Note: the PDK is modified. The flow below ran on ASAP7 with modified .lib files, in which the cells' delays, pin capacitances and power were randomly rescaled. The results are therefore not those of the original ASAP7. The other PDK files (.lef, .gds, wire RC) are unchanged.

### src/rtl/store_buffer.sv
// In-order store buffer between the store RS, the ROB commit port and the
// data-memory write port. Stores wait here until committed, then drain
// oldest-first over a req/ack handshake with byte-lane formatting.
// Optional feature: define STORE_FORWARD_EN to build the store-to-load
// forwarding search and the ld_* ports.
module store_buffer #(
  parameter int unsigned DEPTH       = 4,
  parameter logic [5:0]  INVALID_ROB = 6'b010000
) (
  input  logic        clock,
  input  logic        reset,
  input  logic        storeEnable,
  input  logic [31:0] data1_in,
  input  logic [31:0] data2_in,
  input  logic [5:0]  robNum_in,
  input  logic [2:0]  subType_in,
  output logic        full,
  output logic        ack_valid,
  output logic [5:0]  ack_rob,
  input  logic        commitValid,
  input  logic [5:0]  commitRob,
  input  logic        flush,
  output logic        mem_req,
  output logic [31:0] mem_addr,
  output logic [31:0] mem_wdata,
  output logic [3:0]  mem_be,
  input  logic        mem_ack
`ifdef STORE_FORWARD_EN
  ,
  input  logic [31:0] ld_addr,
  output logic        ld_hit,
  output logic [31:0] ld_data,
  output logic        ld_stall
`endif
);

  localparam int unsigned PtrW = (DEPTH > 1) ? $clog2(DEPTH) : 1;
  localparam int unsigned CntW = PtrW + 1;

  typedef enum logic [0:0] {StIdle, StWait} state_e;

  state_e state_q;

  logic [DEPTH-1:0] valid_q, valid_d;
  logic [DEPTH-1:0] cmt_q, cmt_d, cmt_eff;
  logic [5:0]       rob_q  [DEPTH];
  logic [31:0]      addr_q [DEPTH];
  logic [31:0]      data_q [DEPTH];
  logic [2:0]       sub_q  [DEPTH];

  logic [PtrW-1:0] head_q, head_d, tail_q, tail_d;
  logic [CntW-1:0] count_q, count_d, keep_cnt;

  logic        push, pop;
  logic [31:0] hd_addr, hd_data;
  logic [3:0]  lane_be;
  logic [31:0] lane_wdata;

  // full comes from the registered count only, so a same-cycle pop never frees a slot
  assign full = (count_q == CntW'(DEPTH));
  assign push = storeEnable && !full && !flush;
  assign pop  = (state_q == StWait) && mem_ack;

  // Commit flags including this cycle's commit, so a flush in the same cycle keeps it
  always_comb begin
    cmt_eff = cmt_q;
    for (int i = 0; i < DEPTH; i++) begin
      if (commitValid && valid_q[i] && (rob_q[i] == commitRob)) cmt_eff[i] = 1'b1;
    end
  end

  // Number of entries that survive a flush (committed prefix, including in-flight head)
  always_comb begin
    keep_cnt = '0;
    for (int i = 0; i < DEPTH; i++) begin
      if (valid_q[i] && cmt_eff[i]) keep_cnt = keep_cnt + CntW'(1);
    end
  end

  // Next-state for valid/commit flags and the head/tail/count bookkeeping
  always_comb begin
    valid_d = valid_q;
    cmt_d   = cmt_eff;
    head_d  = head_q;
    tail_d  = tail_q;
    count_d = count_q;
    if (pop) begin
      valid_d[head_q] = 1'b0;
      cmt_d[head_q]   = 1'b0;
      head_d          = head_q + PtrW'(1);
    end
    if (flush) begin
      valid_d = valid_d & cmt_eff;
      cmt_d   = cmt_d & valid_d;
      // Survivors start at the old head, so the new tail sits just past them
      tail_d  = head_q + keep_cnt[PtrW-1:0];
      count_d = pop ? (keep_cnt - CntW'(1)) : keep_cnt;
    end else begin
      if (push) begin
        valid_d[tail_q] = 1'b1;
        cmt_d[tail_q]   = 1'b0;
        tail_d          = tail_q + PtrW'(1);
      end
      count_d = count_q + CntW'(push) - CntW'(pop);
    end
  end

  // Buffer state, entry payload and the push acknowledge
  always_ff @(posedge clock or negedge reset) begin
    if (!reset) begin
      valid_q   <= '0;
      cmt_q     <= '0;
      head_q    <= '0;
      tail_q    <= '0;
      count_q   <= '0;
      ack_valid <= 1'b0;
      ack_rob   <= INVALID_ROB;
      for (int i = 0; i < DEPTH; i++) begin
        rob_q[i]  <= '0;
        addr_q[i] <= '0;
        data_q[i] <= '0;
        sub_q[i]  <= '0;
      end
    end else begin
      valid_q   <= valid_d;
      cmt_q     <= cmt_d;
      head_q    <= head_d;
      tail_q    <= tail_d;
      count_q   <= count_d;
      ack_valid <= push;
      ack_rob   <= push ? robNum_in : INVALID_ROB;
      if (push) begin
        rob_q[tail_q]  <= robNum_in;
        addr_q[tail_q] <= data2_in;
        data_q[tail_q] <= data1_in;
        sub_q[tail_q]  <= subType_in;
      end
    end
  end

  // Byte-lane formatting of the head entry
  always_comb begin
    hd_addr    = addr_q[head_q];
    hd_data    = data_q[head_q];
    lane_be    = 4'b0000;
    lane_wdata = hd_data;
    case (sub_q[head_q])
      3'b000: begin
        lane_be    = 4'b0001 << hd_addr[1:0];
        lane_wdata = {4{hd_data[7:0]}};
      end
      3'b001: begin
        lane_be    = hd_addr[1] ? 4'b1100 : 4'b0011;
        lane_wdata = {2{hd_data[15:0]}};
      end
      3'b010: begin
        lane_be    = 4'b1111;
        lane_wdata = hd_data;
      end
      // Unknown sizes drain with no lanes enabled
      default: begin
        lane_be    = 4'b0000;
        lane_wdata = hd_data;
      end
    endcase
  end

  // Drain FSM: launch a committed head, hold mem_* until the memory acks
  always_ff @(posedge clock or negedge reset) begin
    if (!reset) begin
      state_q   <= StIdle;
      mem_req   <= 1'b0;
      mem_addr  <= '0;
      mem_wdata <= '0;
      mem_be    <= '0;
    end else begin
      case (state_q)
        StIdle: begin
          if (valid_q[head_q] && cmt_q[head_q]) begin
            mem_addr  <= {hd_addr[31:2], 2'b00};
            mem_wdata <= lane_wdata;
            mem_be    <= lane_be;
            mem_req   <= 1'b1;
            state_q   <= StWait;
          end
        end
        StWait: begin
          if (mem_ack) begin
            mem_req <= 1'b0;
            state_q <= StIdle;
          end
        end
        default: state_q <= StIdle;
      endcase
    end
  end

`ifdef STORE_FORWARD_EN
  logic [PtrW-1:0] fwd_idx;
  logic            unused_ld;
  assign unused_ld = ^ld_addr[1:0];

  // Walk oldest to youngest so the last word match (youngest) decides the result
  always_comb begin
    ld_hit   = 1'b0;
    ld_stall = 1'b0;
    ld_data  = '0;
    fwd_idx  = '0;
    for (int k = 0; k < DEPTH; k++) begin
      fwd_idx = head_q + PtrW'(k);
      if (valid_q[fwd_idx] && (addr_q[fwd_idx][31:2] == ld_addr[31:2])) begin
        if (sub_q[fwd_idx] == 3'b010) begin
          ld_hit   = 1'b1;
          ld_stall = 1'b0;
          ld_data  = data_q[fwd_idx];
        end else begin
          ld_hit   = 1'b0;
          ld_stall = 1'b1;
          ld_data  = '0;
        end
      end
    end
  end
`endif

endmodule

### config.mk
export PLATFORM = asap7
export DESIGN_NAME = store_buffer
export DESIGN_NICKNAME = d
export VERILOG_FILES = /design/src/rtl/store_buffer.sv
export SDC_FILE = /design/constraint.sdc
export NUM_CORES = 1
export LEC_CHECK = 0
export BUFFER_PORTS_ARGS = -buffer_cell BUFx2_ASAP7_75t_R
export CORE_ASPECT_RATIO = 1.2
export CORE_MARGIN = 2
export CORE_UTILIZATION = 55
export CORNER = TC
export CTS_CLUSTER_DIAMETER = 5
export CTS_CLUSTER_SIZE = 16
export DETAILED_ROUTE_END_ITERATION = 16
export GPL_ROUTABILITY_DRIVEN = 1
export PLACE_DENSITY = 0.76
export SLEW_MARGIN = 0
export SYNTH_ARGS = -nofsm -noshare
export SYNTH_HDL_FRONTEND = slang
export SYNTH_SLANG_ARGS = --single-unit
export TC_NLDM_LIB_FILES = /design/modified/asap7sc7p5t_AO_RVT_TT_nldm_211120.lib /design/modified/asap7sc7p5t_INVBUF_RVT_TT_nldm_220122.lib /design/modified/asap7sc7p5t_OA_RVT_TT_nldm_211120.lib /design/modified/asap7sc7p5t_SIMPLE_RVT_TT_nldm_211120.lib /design/modified/asap7sc7p5t_SEQ_RVT_TT_nldm_220123.lib
### constraint.sdc
# times in ps, capacitances in fF
create_clock -name clock -period 660 [get_ports clock]
set_input_delay 33 -clock clock [delete_from_list [all_inputs] [get_ports clock]]
set_output_delay 33 -clock clock [all_outputs]
set_load 2 [all_outputs]
### asap7_excerpts/config.mk
# From asap7/config.mk (excerpt)
# A value set with ?= is a default, which the design's own settings replace.
export DONT_USE_CELLS          = *x1p*_ASAP7* *xp*_ASAP7*
export DONT_USE_CELLS          += SDF* ICG*
export PLACE_DENSITY ?= 0.60
export MIN_ROUTING_LAYER       ?= M2
export MIN_CLK_ROUTING_LAYER   ?= M4
export MAX_ROUTING_LAYER       ?= M7
### asap7_excerpts/tech.lef
# From asap7/lef/asap7_tech_1x_201209.lef (excerpt)
LAYER M2
  TYPE ROUTING ;
  DIRECTION HORIZONTAL ;
  WIDTH 0.018 ;
  PITCH 0.045 0.036 ;
END M2
LAYER M3
  TYPE ROUTING ;
  DIRECTION VERTICAL ;
  PITCH 0.036 ;
  WIDTH 0.018 ;
END M3
LAYER M4
  TYPE ROUTING ;
  DIRECTION HORIZONTAL ;
  PITCH 0.048 ;
  WIDTH 0.024 ;
END M4
LAYER M5
  TYPE ROUTING ;
  DIRECTION VERTICAL ;
  PITCH 0.048 ;
  WIDTH 0.024 ;
END M5
LAYER M6
  TYPE ROUTING ;
  DIRECTION HORIZONTAL ;
  PITCH 0.064 ;
  WIDTH 0.032 ;
END M6
LAYER M7
  TYPE ROUTING ;
  DIRECTION VERTICAL ;
  PITCH 0.064 ;
  WIDTH 0.032 ;
  TYPE ROUTING ;
  DIRECTION VERTICAL ;
END M7
# From asap7/lef/asap7sc7p5t_28_R_1x_220121a.lef (excerpt)
SITE asap7sc7p5t
  CLASS CORE ;
  SIZE 0.054 BY 0.270 ;
END asap7sc7p5t
### asap7_excerpts/setRC.tcl
# From asap7/setRC.tcl (excerpt)
# kohm/um and fF/um, for estimates until the routed wires are extracted.
set_layer_rc -layer M2 -resistance 4.62311E-02 -capacitance 1.84542E-01
set_layer_rc -layer M3 -resistance 3.63251E-02 -capacitance 1.53955E-01
set_layer_rc -layer M4 -resistance 2.03083E-02 -capacitance 1.89434E-01
set_layer_rc -layer M5 -resistance 1.93005E-02 -capacitance 1.71593E-01
set_layer_rc -layer M6 -resistance 1.18619E-02 -capacitance 1.76146E-01
set_layer_rc -layer M7 -resistance 1.25311E-02 -capacitance 1.47030E-01
set_wire_rc -signal -resistance 3.23151E-02 -capacitance 1.73323E-01
set_wire_rc -clock -resistance 5.13971E-02 -capacitance 1.44549E-01
### asap7_excerpts/modified/cells.lib
/* modified .lib: these are not the original PDK's values */
/* An excerpt, not the whole library; the values are the modified ones that the flow read. Cells:
   for some kinds of gate, the type with the most total area after synthesis (run 1). It also covers
   part of the worst setup path after layout (run 1). Delay tables are given for some arcs of that
   path, cut to the rows and columns near its slews and loads. Of an arc's conditions, only those
   that set its delay on the path are kept. The other tables are samples, cut to their first index
   points. All files have the units and conditions of the first. Other cells, attributes and tables
   are omitted. */
/* /design/modified/asap7sc7p5t_AO_RVT_TT_nldm_211120.lib (modified) */
library (asap7sc7p5t_AO_RVT_TT_nldm_211120) {
  delay_model : table_lookup;
  capacitive_load_unit (1,ff);
  leakage_power_unit : "1pW";
  time_unit : "1ps";
  voltage_unit : "1V";
  nom_voltage : 0.7;
  lu_table_template (delay_template_7x7_x1) {
    variable_1 : input_net_transition;
    variable_2 : total_output_net_capacitance;
  }
  power_lut_template (power_template_7x7_x1) {
    variable_1 : input_transition_time;
    variable_2 : total_output_net_capacitance;
  }
  cell (AO21x1_ASAP7_75t_R) {
    area : 0.08748;
    leakage_power () {
      value : 70.3731;
    }
    pin (Y) {
      direction : output;
      function : "(A1 * A2) + (B)";
      max_capacitance : 46.08;
      timing () {
        related_pin : "B";
        timing_sense : positive_unate;
        timing_type : combinational;
        when : "(!A1 * A2)";
        cell_rise (delay_template_7x7_x1) {
          index_1 ("20, 40, 80");
          index_2 ("0.72, 1.44");
          values ( \
            "17.7437, 20.7198", \
            "21.7244, 24.7477", \
            "27.1302, 30.2287" \
          );
        }
      }
      internal_power () {
        related_pin : "B";
        when : "(!A1 * !A2)";
        rise_power (power_template_7x7_x1) {
          index_1 ("5, 10, 20");
          index_2 ("0.72, 1.44");
          values ( \
            "0.158683, 0.165048", \
            "0.152152, 0.158157", \
            "0.145753, 0.150814" \
          );
        }
      }
    }
    pin (A1) {
      direction : input;
      capacitance : 0.44482;
      rise_capacitance : 0.44482;
      fall_capacitance : 0.437983;
    }
    pin (A2) {
      direction : input;
      capacitance : 0.456016;
      rise_capacitance : 0.456016;
      fall_capacitance : 0.455688;
    }
    pin (B) {
      direction : input;
      capacitance : 0.45659;
      rise_capacitance : 0.451608;
      fall_capacitance : 0.45659;
    }
  }
  cell (AOI211x1_ASAP7_75t_R) {
    area : 0.17496;
    pin (Y) {
      direction : output;
      function : "(!A1 * !B * !C) + (!A2 * !B * !C)";
      max_capacitance : 46.08;
      timing () {
        related_pin : "C";
        timing_sense : negative_unate;
        timing_type : combinational;
        when : "(!A1 * A2 * !B)";
        cell_rise (delay_template_7x7_x1) {
          index_1 ("20, 40, 80, 160");
          index_2 ("0.72, 1.44, 2.88");
          values ( \
            "15.7383, 19.8889, 27.8968", \
            "19.7669, 25.1408, 33.9638", \
            "25.302, 32.0307, 43.7099", \
            "32.337, 41.3313, 56.4768" \
          );
        }
      }
    }
    pin (A1) {
      direction : input;
      capacitance : 0.657082;
      rise_capacitance : 0.650689;
      fall_capacitance : 0.657082;
    }
    pin (A2) {
      direction : input;
      capacitance : 0.724046;
      rise_capacitance : 0.711419;
      fall_capacitance : 0.724046;
    }
    pin (B) {
      direction : input;
      capacitance : 0.704538;
      rise_capacitance : 0.69357;
      fall_capacitance : 0.704538;
    }
    pin (C) {
      direction : input;
      capacitance : 0.771352;
      rise_capacitance : 0.771352;
      fall_capacitance : 0.770808;
    }
  }
}
/* /design/modified/asap7sc7p5t_INVBUF_RVT_TT_nldm_220122.lib (modified) */
library (asap7sc7p5t_INVBUF_RVT_TT_nldm_211120) {
  lu_table_template (delay_template_7x7_x1) {
    variable_1 : input_net_transition;
    variable_2 : total_output_net_capacitance;
  }
  cell (BUFx2_ASAP7_75t_R) {
    area : 0.0729;
    leakage_power () {
      value : 99.591;
    }
    pin (Y) {
      direction : output;
      function : "A";
      max_capacitance : 92.16;
    }
    pin (A) {
      direction : input;
      capacitance : 0.641135;
      rise_capacitance : 0.641135;
      fall_capacitance : 0.641076;
    }
  }
  cell (BUFx3_ASAP7_75t_R) {
    area : 0.08748;
    pin (Y) {
      direction : output;
      function : "A";
      max_capacitance : 92.16;
      timing () {
        related_pin : "A";
        timing_sense : positive_unate;
        timing_type : combinational;
        cell_fall (delay_template_7x7_x1) {
          index_1 ("20, 40, 80, 160");
          index_2 ("11.52, 23.04, 46.08, 92.16");
          values ( \
            "26.5466, 36.3146, 55.5996, 94.0717", \
            "31.6588, 41.3347, 60.5869, 99.0505", \
            "38.7461, 48.5169, 67.777, 106.245", \
            "48.5041, 58.4284, 77.7153, 116.228" \
          );
        }
      }
    }
    pin (A) {
      direction : input;
      capacitance : 0.755508;
      rise_capacitance : 0.755508;
      fall_capacitance : 0.755479;
    }
  }
  cell (INVx1_ASAP7_75t_R) {
    area : 0.04374;
    leakage_power () {
      value : 37.3459;
    }
    pin (Y) {
      direction : output;
      function : "!A";
      max_capacitance : 46.08;
      timing () {
        related_pin : "A";
        timing_sense : negative_unate;
        timing_type : combinational;
        cell_rise (delay_template_7x7_x1) {
          index_1 ("5, 10, 20");
          index_2 ("0.72, 1.44");
          values ( \
            "5.24943, 7.47935", \
            "6.61151, 8.82808", \
            "8.81083, 11.6041" \
          );
        }
      }
    }
    pin (A) {
      direction : input;
      capacitance : 0.725316;
      rise_capacitance : 0.725316;
      fall_capacitance : 0.724987;
    }
  }
}
/* /design/modified/asap7sc7p5t_OA_RVT_TT_nldm_211120.lib (modified) */
library (asap7sc7p5t_OA_RVT_TT_nldm_211120) {
  lu_table_template (delay_template_7x7_x1) {
    variable_1 : input_net_transition;
    variable_2 : total_output_net_capacitance;
  }
  cell (OA211x2_ASAP7_75t_R) {
    area : 0.11664;
    leakage_power () {
      value : 115.666;
    }
    pin (Y) {
      direction : output;
      function : "(A1 * B * C) + (A2 * B * C)";
      max_capacitance : 92.16;
      timing () {
        related_pin : "C";
        timing_sense : positive_unate;
        timing_type : combinational;
        when : "(A1 * A2 * B)";
        cell_fall (delay_template_7x7_x1) {
          index_1 ("80, 160");
          index_2 ("1.44, 2.88, 5.76");
          values ( \
            "64.7322, 68.9079, 75.4335", \
            "87.364, 92.0063, 99.1769" \
          );
        }
      }
    }
    pin (A1) {
      direction : input;
      capacitance : 0.502735;
      rise_capacitance : 0.497617;
      fall_capacitance : 0.502735;
    }
    pin (A2) {
      direction : input;
      capacitance : 0.532415;
      rise_capacitance : 0.532151;
      fall_capacitance : 0.532415;
    }
    pin (B) {
      direction : input;
      capacitance : 0.405626;
      rise_capacitance : 0.405626;
      fall_capacitance : 0.399175;
    }
    pin (C) {
      direction : input;
      capacitance : 0.416588;
      rise_capacitance : 0.416588;
      fall_capacitance : 0.407732;
    }
  }
}
/* /design/modified/asap7sc7p5t_SIMPLE_RVT_TT_nldm_211120.lib (modified) */
library (asap7sc7p5t_SIMPLE_RVT_TT_nldm_211120) {
  lu_table_template (delay_template_7x7_x1) {
    variable_1 : input_net_transition;
    variable_2 : total_output_net_capacitance;
  }
  power_lut_template (power_template_7x7_x1) {
    variable_1 : input_transition_time;
    variable_2 : total_output_net_capacitance;
  }
  cell (AND2x2_ASAP7_75t_R) {
    area : 0.08748;
    leakage_power () {
      value : 91.3695;
    }
    pin (Y) {
      direction : output;
      function : "(A * B)";
      max_capacitance : 92.16;
      timing () {
        related_pin : "A";
        timing_sense : positive_unate;
        timing_type : combinational;
        cell_rise (delay_template_7x7_x1) {
          index_1 ("5, 10, 20");
          index_2 ("1.44, 2.88, 5.76");
          values ( \
            "11.5767, 13.7115, 17.4204", \
            "12.2984, 14.4267, 18.1499", \
            "13.6737, 15.7984, 19.5121" \
          );
        }
      }
    }
    pin (A) {
      direction : input;
      capacitance : 0.502659;
      rise_capacitance : 0.502659;
      fall_capacitance : 0.488907;
    }
    pin (B) {
      direction : input;
      capacitance : 0.547375;
      rise_capacitance : 0.547066;
      fall_capacitance : 0.547375;
    }
  }
  cell (FAx1_ASAP7_75t_R) {
    area : 0.20412;
    leakage_power () {
      value : 165.507;
    }
    pin (CON) {
      direction : output;
      function : "(!A * !B) + (!A * !CI) + (!B * !CI)";
      max_capacitance : 46.08;
      timing () {
        related_pin : "A";
        timing_sense : negative_unate;
        timing_type : combinational;
        cell_rise (delay_template_7x7_x1) {
          index_1 ("5, 10, 20");
          index_2 ("0.72, 1.44, 2.88");
          values ( \
            "10.8804, 14.0721, 20.4207", \
            "11.7867, 15.0089, 21.3497", \
            "13.4084, 16.6266, 22.9926" \
          );
        }
      }
    }
    pin (SN) {
      direction : output;
      function : "(A * B * !CI) + (A * !B * CI) + (!A * B * CI) + (!A * !B * !CI)";
      max_capacitance : 46.08;
    }
    pin (A) {
      direction : input;
      capacitance : 2.13754;
      rise_capacitance : 2.13325;
      fall_capacitance : 2.13754;
    }
    pin (B) {
      direction : input;
      capacitance : 2.33615;
      rise_capacitance : 2.33516;
      fall_capacitance : 2.33615;
    }
    pin (CI) {
      direction : input;
      capacitance : 1.74852;
      rise_capacitance : 1.74599;
      fall_capacitance : 1.74852;
    }
  }
  cell (NAND2x1_ASAP7_75t_R) {
    area : 0.08748;
    leakage_power () {
      value : 61.1278;
    }
    pin (Y) {
      direction : output;
      function : "(!A) + (!B)";
      max_capacitance : 46.08;
      timing () {
        related_pin : "A";
        timing_sense : negative_unate;
        timing_type : combinational;
        cell_rise (delay_template_7x7_x1) {
          index_1 ("5, 10, 20");
          index_2 ("0.72, 1.44");
          values ( \
            "6.64134, 8.53843", \
            "7.7392, 9.69856", \
            "10.0804, 12.0029" \
          );
        }
      }
    }
    pin (A) {
      direction : input;
      capacitance : 0.821852;
      rise_capacitance : 0.821852;
      fall_capacitance : 0.791796;
    }
    pin (B) {
      direction : input;
      capacitance : 0.821975;
      rise_capacitance : 0.82074;
      fall_capacitance : 0.821975;
    }
  }
  cell (NOR2x1_ASAP7_75t_R) {
    area : 0.08748;
    leakage_power () {
      value : 43.4933;
    }
    pin (Y) {
      direction : output;
      function : "(!A * !B)";
      max_capacitance : 46.08;
      timing () {
        related_pin : "A";
        timing_sense : negative_unate;
        timing_type : combinational;
        cell_rise (delay_template_7x7_x1) {
          index_1 ("5, 10");
          index_2 ("0.72, 1.44");
          values ( \
            "7.21701, 9.39869", \
            "8.38622, 10.5851" \
          );
        }
      }
      internal_power () {
        related_pin : "B";
        rise_power (power_template_7x7_x1) {
          index_1 ("5, 10");
          index_2 ("0.72, 1.44");
          values ( \
            "0.248608, 0.253481", \
            "0.240727, 0.248224" \
          );
        }
      }
    }
    pin (A) {
      direction : input;
      capacitance : 0.86117;
      rise_capacitance : 0.828819;
      fall_capacitance : 0.86117;
    }
    pin (B) {
      direction : input;
      capacitance : 0.874775;
      rise_capacitance : 0.874775;
      fall_capacitance : 0.872651;
    }
  }
  cell (OR3x1_ASAP7_75t_R) {
    area : 0.08748;
    leakage_power () {
      value : 73.102;
    }
    pin (Y) {
      direction : output;
      function : "(A) + (B) + (C)";
      max_capacitance : 46.08;
      timing () {
        related_pin : "C";
        timing_sense : positive_unate;
        timing_type : combinational;
        cell_fall (delay_template_7x7_x1) {
          index_1 ("10, 20");
          index_2 ("23.04, 46.08");
          values ( \
            "68.5601, 117.087", \
            "69.914, 118.442" \
          );
        }
      }
    }
    pin (A) {
      direction : input;
      capacitance : 0.490952;
      rise_capacitance : 0.490952;
      fall_capacitance : 0.489212;
    }
    pin (B) {
      direction : input;
      capacitance : 0.459041;
      rise_capacitance : 0.449647;
      fall_capacitance : 0.459041;
    }
    pin (C) {
      direction : input;
      capacitance : 0.459279;
      rise_capacitance : 0.449008;
      fall_capacitance : 0.459279;
    }
  }
  cell (TIEHIx1_ASAP7_75t_R) {
    area : 0.04374;
    leakage_power () {
      value : 0.543636;
    }
    pin (H) {
      direction : output;
      function : "1";
    }
  }
  cell (XNOR2x2_ASAP7_75t_R) {
    area : 0.16038;
    leakage_power () {
      value : 205.787;
    }
    pin (Y) {
      direction : output;
      function : "(A * B) + (!A * !B)";
      max_capacitance : 92.16;
      timing () {
        related_pin : "A";
        timing_sense : positive_unate;
        timing_type : combinational;
        when : "B";
        cell_rise (delay_template_7x7_x1) {
          index_1 ("5, 10, 20");
          index_2 ("1.44, 2.88, 5.76");
          values ( \
            "16.0878, 18.8028, 23.4654", \
            "16.936, 19.6507, 24.3142", \
            "18.5876, 21.2933, 25.9394" \
          );
        }
      }
    }
    pin (A) {
      direction : input;
      capacitance : 0.992108;
      rise_capacitance : 0.987761;
      fall_capacitance : 0.992108;
    }
    pin (B) {
      direction : input;
      capacitance : 0.959155;
      rise_capacitance : 0.959155;
      fall_capacitance : 0.852485;
    }
  }
}
/* /design/modified/asap7sc7p5t_SEQ_RVT_TT_nldm_220123.lib (modified) */
library (asap7sc7p5t_SEQ_RVT_TT_nldm_220123) {
  lu_table_template (delay_template_7x7) {
    variable_1 : input_net_transition;
    variable_2 : total_output_net_capacitance;
  }
  power_lut_template (passive_power_template_7x1) {
    variable_1 : input_transition_time;
  }
  cell (DFFASRHQNx1_ASAP7_75t_R) {
    area : 0.37908;
    leakage_power () {
      value : 320.296;
    }
    pin (QN) {
      direction : output;
      function : "IQN";
      max_capacitance : 46.08;
      timing () {
        related_pin : "CLK";
        timing_sense : non_unate;
        timing_type : rising_edge;
        cell_fall (delay_template_7x7) {
          index_1 ("5, 10");
          index_2 ("0.72, 1.44, 2.88, 5.76");
          values ( \
            "35.5751, 39.5304, 45.7069, 54.8388", \
            "36.7389, 40.7034, 46.8829, 56.0147" \
          );
        }
      }
    }
    pin (CLK) {
      direction : input;
      capacitance : 0.55085;
      rise_capacitance : 0.55085;
      fall_capacitance : 0.548704;
      internal_power () {
        when : "(!D * !RESETN * !SETN * !QN)";
        rise_power (passive_power_template_7x1) {
          index_1 ("5, 10");
          values ( \
            "0.395181, 0.39088" \
          );
        }
      }
    }
    pin (D) {
      direction : input;
      capacitance : 0.668398;
      rise_capacitance : 0.668398;
      fall_capacitance : 0.664918;
    }
    pin (RESETN) {
      direction : input;
      capacitance : 0.88035;
      rise_capacitance : 0.88035;
      fall_capacitance : 0.877416;
    }
    pin (SETN) {
      direction : input;
      capacitance : 1.28455;
      rise_capacitance : 1.28192;
      fall_capacitance : 1.28455;
    }
    ff (IQN,IQNN) {
      clear : "!SETN";
      clocked_on : "CLK";
      next_state : "!D";
      preset : "!RESETN";
    }
  }
}
(results with the modified .lib)
## Word level (Yosys, flattened, before mapping)

Index checks and enable logic that the tools add are counted.

- Add/subtract/negate cells: 9
- $lt $le $gt $ge: 7
- Equal/unequal tests: 9
- Shift operators: 1
- Mux-type cells: 55
- Bitwise operators: 11
- Reduce and logical (&&, ||, !) cells: 25

Operators with widths:

| operator | count |
|---|---|
| $bwmux W128 | 2 |
| $mux W32 | 5 |
| $bmux W32 S2 | 2 |
| $demux W32 S2 | 1 |
| $pmux W32 S2 | 1 |
| $mux W4 | 7 |
| $bwmux W24 | 1 |
| $eq A6 B6 Y1 | 4 |
| $mux W3 | 8 |
| $and A4 B4 Y4 | 5 |
| $logic_and A1 B1 Y1 | 19 |
| $mux W1 | 13 |
| $bwmux W12 | 1 |
| $demux W6 S2 | 1 |
| $mux W6 | 2 |
| $pmux W4 S3 | 1 |
| $add A3 B1 Y3 const B | 3 |
| $not A4 Y4 | 2 |
| $bmux W3 S2 | 1 |
| $demux W3 S2 | 1 |
| $ge A3 B3 Y1 const B | 2 |
| $lt A2 B3 Y1 const B | 2 |
| $not A2 Y3 | 2 |
| $add A2 B1 Y2 const B | 2 |
| 21 further kinds | 29 |

- Bits in registers: 382
- Input port bits: 85
- Logic and storage cells: 145

## Depth between registers and ports, before layout

Gate-level depths: netlist (run 1).

- Depth in word-level cells: 14
- Gate-level depth with buffers: 10
- Mapped depth without buffers: 8

## Least setup slack after synthesis (run 1)

Ideal clock, no wire load.

- Kind: register to register
- From: register head_q[0]
- To: register mem_be[0]
- Arrival time: 237.4 ps
- Slack: 404.5 ps
- Stages on the path, launching flop included: 10
- Path buffers: 4
- Period minus slack after synthesis: 255.5 ps
- Cells stage by stage: DFFASRHQNx1 > BUFx2 > BUFx3 > BUFx3 > BUFx2 > NAND2x1 > OA211x2 > AO21x1 > OR3x1 > AOI22x1

- Cells in the longest elaborated chain, start to end: 6
- Elaborated cells on any way between the ends: 19
- Those cells by class: eq/ne: 2; shift: 1; mux: 12; bitwise: 1; reduce/logical: 3

RTL lines:

| element | line | RTL |
|---|---|---|
| start: declaration | 51 | `logic [PtrW-1:0] head_q, head_d, tail_q, tail_d;` |
| start signal: assignment | 113 | `head_q <= '0;` |
| start signal: assignment | 127 | `head_q <= head_d;` |
| $not A2 Y3 (not written as such) | 143, 147 |  |
| $bmux W3 S2 or $bmux W32 S2 (tied branches) | 147, 143 |  |
| $mux W3 (not written as such) or $mux W32 (tied branches) (2 in series) | 147, 143 |  |
| $eq A3 B2 Y1 (tied with other cells) | 147 | `case (sub_q[head_q])` |
| $pmux W4 S3 | 147 |  |
| end signal: assignment | 182 | `mem_be <= lane_be;` |
| end: declaration | 26 | `output logic [3:0] mem_be,` |

Parallel ways exist; a longest one is shown, timed or not. The select of a mux whose other input is x is not followed.
A chain may end at the register's enable or synchronous reset.

## Worst setup path in the final report (run 1)

- From: register head_q[1]
- To: register mem_wdata[19]

- Cells in the longest elaborated chain, start to end: 6
- Elaborated cells on any way between the ends: 16
- Those cells by class: eq/ne: 1; mux: 11; bitwise: 1; reduce/logical: 3

RTL lines:

| element | line | RTL |
|---|---|---|
| $not A2 Y3 (not written as such) | 144, 147 |  |
| $bmux W3 S2 | 147 |  |
| $mux W3 (not written as such) (2 in series) | 147 |  |
| $eq A3 B1 Y1 or $logic_not A3 Y1 (tied branches) | 147 |  |
| $pmux W32 S2 | 147 |  |
| end signal: assignment | 181 | `mem_wdata <= lane_wdata;` |
| end: declaration | 25 | `output logic [31:0] mem_wdata,` |

Parallel ways exist; a longest one is shown, timed or not. The select of a mux whose other input is x is not followed.

## The excerpt's cells in the synthesized netlist (run 1)

Instances and area:

| cell | count | area of all instances (µm²) |
|---|---|---|
| DFFASRHQNx1 | 382 | 144.809 |
| AO21x1 | 337 | 29.481 |
| NOR2x1 | 215 | 18.808 |
| OA211x2 | 141 | 16.446 |
| NAND2x1 | 140 | 12.247 |
| AND2x2 | 122 | 10.673 |
| BUFx2 | 131 | 9.550 |
| INVx1 | 207 | 9.054 |
| OR3x1 | 45 | 3.937 |
| XNOR2x2 | 19 | 3.047 |
| AOI211x1 | 11 | 1.925 |
| BUFx3 | 4 | 0.350 |
| FAx1 | 1 | 0.204 |
| TIEHIx1 | 1 | 0.044 |
| other types (24) | 168 | 19.989 |
| total | 1924 | 280.563 |

## Cell delays on the worst setup path of the routed design (run 1)

Extracted parasitics: loads include the wires, and delays are computed at the effective capacitance, not at the whole load.

- Kind: register to register
- Launch clock arrival: 75.3 ps

Arcs:

| cell | pins | edges | input wire delay (ps) | slew at the input (ps) | fanout | output load (fF) | cell delay (ps) | arrival at the output (ps) |
|---|---|---|---|---|---|---|---|---|
| DFFASRHQNx1 | CLK -> QN | rise -> fall | 0.0 | 9.6 | 2 | 2.29 | 44.1 | 119.5 |
| BUFx3 | A -> Y | fall -> fall | 0.2 | 23.5 | 84 | 63.28 | 64.2 | 183.9 |
| OA211x2 | C -> Y | fall -> fall | 7.7 | 128.3 | 2 | 1.74 | 79.3 | 270.9 |
| OR3x1 | C -> Y | fall -> fall | 0.1 | 19.8 | 28 | 25.17 | 65.3 | 336.2 |
| BUFx3 | A -> Y | fall -> fall | 5.8 | 129.3 | 41 | 34.19 | 59.1 | 401.1 |
| AOI211x1 | C -> Y | fall -> rise | 11.2 | 78.2 | 1 | 0.73 | 25.2 | 437.4 |
| AO21x1 | B -> Y | rise -> rise | 0.1 | 31.1 | 1 | 0.95 | 20.9 | 458.4 |

- Arrival time: 458.5 ps
- Data required time: 717.9 ps
- Slack: 259.4 ps

(results with the modified .lib)
==> summary by stage, run 1 <==
Status
The flow ran to the end, but the final reports show violations. The checks that failed: max-slew violations.

Global route
Entering global routing, the biggest net connects 256 pins. The first global-routing pass estimated 9730 um of wire. For this run, global-route usage on M4 was measured as 0.0211. The total routing usage reported by global routing is 0.103. In the global route stage, M3 resource usage came out at 0.227. The via count of the first global-routing pass was 18300. The M2 capacity usage during global routing is 0.234. Summed over all layers, the global routing overflow is 0. In this run the most used layer during global routing was M2.

Worst setup path
The data arrival time at the worst-slack endpoint is 458 ps. The sort of element at the start of the critical path is a flip-flop. The signal on the critical path passes through BUFx3 -> OA211x2 -> OR3x1 -> BUFx3 -> AOI211x1 -> AO21x1. Along the worst path, the maximum fanout reaches 84. The worst setup path is captured at a flip-flop.

The library cell contributing the largest single delay on the critical path is OA211x2_ASAP7_75t_R. The start-to-end type of the worst setup path is reg -> reg. The delay contributed by the slowest stage of the critical path is 79 ps. Data on the critical path is required at its endpoint by 718 ps. Counting stages on the worst path, the most repeated cell is BUFx3_ASAP7_75t_R.

Routing
The number of optimization iterations in the first detailed-route pass is 4. The number of vias per cell is 7.06. Across all layers, the routed design uses 19700 vias. The detail route stage leaves a number of antenna-violating nets equal to 0.

After detailed routing, the wire length on M2 is 2110 um. The M3 wire length is 3260 um. The detailed-routed wire length on M4 is 630 um. After detailed routing, the average wire length per cell comes to 2.22 um. The routed design has 6180 um of wire. The number of DRC markers after the initial detailed-route iteration is 363. In the routed design, unresolved DRC markers number 0.

Placed design
Summing all placed instances gives a cell area of 306 um^2. Routability-driven placement finished with a final weighted congestion of 0.552. The port buffer count is 159. At the placement stage, the worst setup path has a slack of 270 ps. Summed over all nets, the half-perimeter wirelength after detailed placement is 3760 um. Once placement completed, the tool counted placed cells totaling 2527.

Clock tree
The number of hold buffers added after cts is 170. The clock-pin slew reported for the worst setup and hold paths after clock tree synthesis is 10 ps. The TritonCTS clock tree is built.

For the worst-skew pair, the clock arrives at the later sink with an insertion delay of 78 ps. The total number of clock tree sinks is 382. The H-tree generated during clock tree synthesis spans 2 levels. The number of buffers on the longest clock path is 3.

In this run, CTS created clock tree buffers numbering 46. The post-CTS setup repair buffer count is 0. The number of gates resized after cts is 0.

CTS placed an instance of BUFx8_ASAP7_75t_R at the clock tree root.

Final layout
In the layout the commonest cells are DFFASRHQNx1_ASAP7_75t_R, TIEHIx1_ASAP7_75t_R, AO21x1_ASAP7_75t_R, BUFx2_ASAP7_75t_R, NOR2x1_ASAP7_75t_R. The post-synthesis to final-layout area growth is 20.9%. After routing the design area is 339 um^2.

The number of nets in the layout is 2651. Excluding fillers, the count of instances in the completed layout stands at 2784. Once layout is complete, the utilization of the core stands at 0.673. The number of diodes added for antenna fixing is 0.

In the final layout, the share of cells above drive strength 1 is 0.306.

STA
Setup violations remaining at the end of the flow were counted as 0. The max-slew violation total from the final report is 89. The total count of hold-check failures in the final report came to 0. Setup repair after global routing left no endpoint under its margin. On the final layout, the worst clock skew is 10.3 ps. At the pin with the least slew margin, the transition time is 377 ps. The time the final worst path needs with I/O delays and setup is 401 ps.

Measured against its own limit, the worst slew margin works out to -0.178. The achievable frequency is 2500 MHz. After routing, the total negative slack on setup checks comes to 0 ps. In the post-route analysis, the smallest setup slack over all paths is 259 ps.

Dividing the final minimum period by the clock period gives 0.607.

Die
The core region is 504 um^2. The vertical extent of the die is 28.7 um. The number of top-level design ports is 162. The total number of placement rows is 91. The initial utilization of the core area, before any placement, comes to 0.556. The horizontal die dimension is 24.6 um. The die area is 707 um^2.

Yosys
For this run, the number of Yosys warnings is 1. After synthesis, the share of flip-flops with an asynchronous set or reset is 1.00. The post-synthesis instance total is 1924.

The count of distinct cell types in the synthesized netlist is 38. In this run the cell area of the synthesized design comes to 281 um^2. The synthesized area divided by synthesized cell count is 0.146 um^2. The number of register bits inferred by synthesis is 382. The share of the yosys chip area belonging to registers is 0.516. The main flop type after synthesis is DFFASRHQNx1_ASAP7_75t_R.

Pwr
For this design the ratio of total power to cell area is 15300 nW/um^2. For this design the static power due to leakage is 179 nW. The worst-case IR drop observed on VDD is 6.37 mV.

Worst hold path
The class of the tightest hold or removal check is in -> async.

Flow run
Max-cap violations in this run came to 0.
## cell usage after synthesis (16+ instances only)
cell                     instances  area, um^2
AND2x2_ASAP7_75t_R             122        10.7
AO21x1_ASAP7_75t_R             337        29.5
AOI21x1_ASAP7_75t_R             18        2.10
BUFx2_ASAP7_75t_R              131        9.55
DFFASRHQNx1_ASAP7_75t_R        382         145
INVx1_ASAP7_75t_R              207        9.05
NAND2x1_ASAP7_75t_R            140        12.2
NOR2x1_ASAP7_75t_R             215        18.8
OA211x2_ASAP7_75t_R            141        16.4
OA21x2_ASAP7_75t_R              48        4.90
OAI21x1_ASAP7_75t_R             22        2.57
OR2x2_ASAP7_75t_R               16        1.40
OR3x1_ASAP7_75t_R               45        3.94
XNOR2x2_ASAP7_75t_R             19        3.05
## through the flow
| stage | hold slack, ps | power [W] |
|---|---|---|
| 3_5_place_dp | 40.9 | 0.00386 |
| 2_1_floorplan | 14.9 | 0.00361 |
| 6_report | 1.98 | 0.00520 |
| 5_1_grt | 0.383 | 0.00533 |
| 4_1_cts | 0.0563 | 0.00519 |
| 3_3_place_gp | 40.6 | 0.00383 |
## sequential cells by signal (all words and copies together) (netlist names), 3 cells and up
register and cells:
count_q 3, mem_addr 30, data_q 128, sub_q 12, addr_q 128, mem_be 4
valid_q 4, rob_q 24, cmt_q 4, mem_wdata 32, ack_rob 6
## cell type report
cell class	count	area (um^2)
inverters	207	9.07
well taps	182	5.31
clock inverters	31	4.75
fillers	2574	165
repair buffers	346	26.0
multi-input cells	1198	117
clock buffers	54	15.7
tie cells	384	16.8
flip-flops and latches	382	145
## report_power, final
group | internal, W | total (W) | switching (W) | leakage, nW
registers | 0.00171 | 0.00191 | 0.000200 | 73.2
clock network | 0.000904 | 0.00130 | 0.000397 | 21.0
logic | 0.00114 | 0.00198 | 0.000846 | 84.7
## worst max-delay path: cells and delay by family, from the launching register on
family          cells  cell delay, ps
simple gates        1              65
buf+inv             2             123
compound gates      3             125
flops               1              44
## final timing paths
check | end | from | slack, ps | depth (start not counted)
max | mem_wdata[19]$_DFFE_PN0P_ | head_q[1]$_DFFE_PN0P_ | 259 | 6
min | addr_q[57]$_DFFE_PN0P_ | reset | 2 | 3
max reg2reg | mem_wdata[19]$_DFFE_PN0P_ | head_q[1]$_DFFE_PN0P_ | 259 | 6
min reg2reg | mem_be[2]$_DFFE_PN0P_ | mem_be[2]$_DFFE_PN0P_ | 40 | 1
max in group asynchronous | data_q[87]$_DFFE_PN0P_ | reset | 488 | 4
min in group clock | addr_q[31]$_DFFE_PN0P_ | data2_in[31] | 4 | 4
## layer usage
metal,vias to the layer above,part of all wire
M1,7221,-
M2,11100,0.34
M3,1204,0.53
M4,173,0.10
M5,2,0.027
M6,0,0
M7,-,0
## cell families after synthesis
| family | synth area share |
|---|---|
| compound gates | 0.218 |
| simple gates | 0.179 |
| flops | 0.516 |
| buf+inv | 0.0676 |
| xor+xnor | 0.0182 |
| other cells | 0.000312 |
| fa+ha+maj | 0.000728 |
Note: power is estimated with default switching activity, not from simulation.
==> run 2, diff against run 1 <==
PLACE_DENSITY = 0.79   (was 0.76)
clock period = 320 ps   (was 660 ps; I/O delays follow)
(results with the modified .lib)
==> summary by stage, run 2 (synthesis gave the netlist of run 1 again) <==
Global route
The total global routing overflow is 0 (unchanged). The total routing usage reported by global routing came to 0.109 (+0.00599). The maximum number of pins on one net before global-route repair is 105 (-59%). The wire length of the first global-routing pass is 10200 um (+5.3%).

The via count of the first global-routing pass came to 19400 (+6.1%).

Pwr
The switching power of the nets is 0.00304 W (+110%). The power per unit of standard cell area is 31100 nW/um^2 (+100%). The sequential share of power is 0.360 (-0.008).

The total internal power is 0.00792 W (+110%). The sum of internal, switching and leakage power is 0.0110 W (+110%). The clock power share is 0.236 (-0.014). The peak ir drop on the vdd network was 11.6 mV (+81%). The combinational share of power is 0.404 (+0.022). The proportion of total power due to net switching is 0.277 (-0.000675). The static leakage came to 190 nW (+6.3%).

Die
The number of top-level design ports is 162 (unchanged). The die area was 707 um^2 (unchanged). The standard cell core area is 504 um^2 (unchanged). The total number of placement rows was 91 (unchanged). The vertical extent of the die is 28.7 um (unchanged). The horizontal die dimension is 24.6 um (unchanged). The starting utilization of the core area was 0.556 (unchanged).

Routing
The count of vias placed by the detailed router is 20700 (+5.4%). The number of vias per cell is 6.99 (-1.0%). The number of optimization iterations in the first detailed-route pass is 4 (unchanged). The number of remaining DRC errors was 0 (unchanged). The sum of routed wire length over all layers is 6530 um (+5.7%).

The average wire per cell in the routed design is 2.20 um (-0.73%). The count of antenna-violating nets left after detailed routing is 0 (unchanged). The number of DRC markers after the initial detailed-route iteration is 558 (+54%).

STA
The total of endpoints with negative setup slack in the final report is 0 (unchanged). The max-slew violation total from the final report is 0 (-100%). The final clock skew is 10.7 ps (+0.377 ps). The total count of hold-check failures in the final report came to 2 (+2). The time the final worst path needs with I/O delays and setup is 306 ps (-94.4 ps). The headroom to the max-slew limit is 0.0524 (+0.231). Setup repair after global routing left no endpoint under its margin.

The fraction of the cycle the final worst path needs was 0.957 (+0.350). The achievable frequency is 3270 MHz (+31%). The setup TNS is 0 ps (unchanged). The smallest hold slack is -0.476 ps (-2.45 ps). The actual slew at the worst max-slew pin is 303 ps (-73.8 ps). The worst-case setup margin in the final layout is 13.8 ps (-246 ps).

Flow run
The count of max-cap constraint violations was 0 (unchanged).

Clock tree
The clock-pin slew reported for the worst setup and hold paths after clock tree synthesis is 11 ps (about the same). The TritonCTS clock tree is built. The clock buffer count from CTS is 44 (-4.3%). The number of buffers on the longest clock path was 3 (unchanged). The H-tree depth is 2 (unchanged). The total number of clock tree sinks is 382 (unchanged). The post-CTS setup repair buffer count is 0 (unchanged).

The tree is rooted in a BUFx8_ASAP7_75t_R. The worst-skew pair later-pin latency was 80 ps (+2 ps).

Placed design
The port buffer count is 159 (unchanged). The number of placed cells counting well taps is 2549 (+0.87%). The estimated wirelength of the detail-placed design is 3990 um (+6.1%).

The placer's final routability congestion estimate is 0.568 (+2.8%). The worst slack at placement is 39.3 ps (-231 ps).

Worst setup path
The maximum fanout count along the critical path is 104 (+24%). The data arrival time at the worst-slack endpoint is 372 ps (-87 ps). The required time at the worst-slack endpoint is 385 ps (-332 ps).

The worst setup path is launched from a flip-flop. The delay contributed by the slowest stage of the critical path came to 75 ps (-4 ps). The library cell contributing the largest single delay on the critical path is OA211x2_ASAP7_75t_R. The start-to-end type of the worst setup path is reg -> reg. The most numerous cell on the critical path is BUFx6f_ASAP7_75t_R. The worst setup path is captured at a flip-flop. The critical path goes through BUFx6f -> BUFx6f -> OA211x2 -> OR3x1 -> OA21x2.

Final layout
The layout filler cell count came to 2394 (-7.0%). The number of diodes added for antenna fixing was 0 (unchanged). In the layout the commonest cells are BUFx2_ASAP7_75t_R, DFFASRHQNx1_ASAP7_75t_R, TIEHIx1_ASAP7_75t_R, AO21x1_ASAP7_75t_R, NOR2x1_ASAP7_75t_R. The most common cell after layout, fill and taps aside is BUFx2_ASAP7_75t_R.

The non-filler instance count after layout is 2964 (+6.5%). The share of layout cells above drive strength 1 is 0.351 (+0.0449). Relative to the synthesized area, the layout overhead comes to 25.8%. The number of nets in the layout is 2834 (+6.9%). In the final layout, the registers with the most flip-flops are addr_q: 128 flops, data_q: 128 flops, mem_wdata: 32 flops.

Worst hold path
The min-delay analysis places its worst path in the category in -> async.

Status
The final reports fail on negative hold slack. The flow ran to the end, but the final reports show violations.
run 2: cell type report:
class / instances / area, um^2 / area share
Clock buffer: 55 / 15.4 / 0.0436
Sequential cell: 382 / 145 / 0.410
Multi-Input combinational cell: 1198 / 117 / 0.331
Tie cell: 384 / 16.8 / 0.0476
Tap cell: 182 / 5.31 / 0.0150
Inverter: 207 / 9.07 / 0.0257
Timing Repair Buffer: 531 / 40.6 / 0.115
Clock inverter: 25 / 4.24 / 0.0120
run 2: final timing paths:
check	from	endpoint	slack, ps	cells after the start
worst min-delay path	reset	addr_q[100]$_DFFE_PN0P_	-0.5	5
worst max-delay path	head_q[0]$_DFFE_PN0P_	mem_addr[7]$_DFFE_PN0P_	14	5
worst min register to register	mem_be[3]$_DFFE_PN0P_	mem_be[3]$_DFFE_PN0P_	40	1
min in group clock	data1_in[2]	data_q[98]$_DFFE_PN0P_	2	5
max in group asynchronous	reset	mem_wdata[18]$_DFFE_PN0P_	211	5
worst max register to register	head_q[0]$_DFFE_PN0P_	mem_addr[7]$_DFFE_PN0P_	14	5
run 2: power groups by stage:
stage	sequential (W)	clock [W]	combinational (W)
2_1_floorplan	0.00392	0	0.00353
3_3_place_gp	0.00397	0	0.00402
3_5_place_dp	0.00398	0	0.00406
4_1_cts	0.00395	0.00259	0.00440
5_1_grt	0.00398	0.00265	0.00460
6_report	0.00395	0.00259	0.00443
run 2: routing by layer:
layer	track usage	up-vias	routed length, um
M1	-	7580	-
M2	0.235	11500	2050
M3	0.248	1459	3520
M4	0.0240	178	747
M5	0.0224	0	201
M6	0	0	0
M7	0	-	0
run 2: critical path: cells and delay by family, from the launching register on:
family / cells / cell delay, ps
DFF: 1 / 44
buffers and inverters: 2 / 63
AOI/OAI and AO/OA: 2 / 92
and+or+nand+nor: 1 / 20
run 2: timing repair:
| action | CTS | global route |
|---|---|---|
| hold endpoints to repair | 435 | 4 |
| hold buffers | 333 | 2 |
| endpoints found under the setup margin | 0 | 0 |
| resized for setup | 0 | 0 |
run 2: metrics by stage:
stage                util  area, um^2  hold slack (ps)
CTS                 0.700         353           0.0965
global route        0.700         353            0.218
floorplan               -         297            -2.13
finish              0.700         353           -0.476
detailed placement  0.613         309             30.5
global placement    0.613         309             30.8
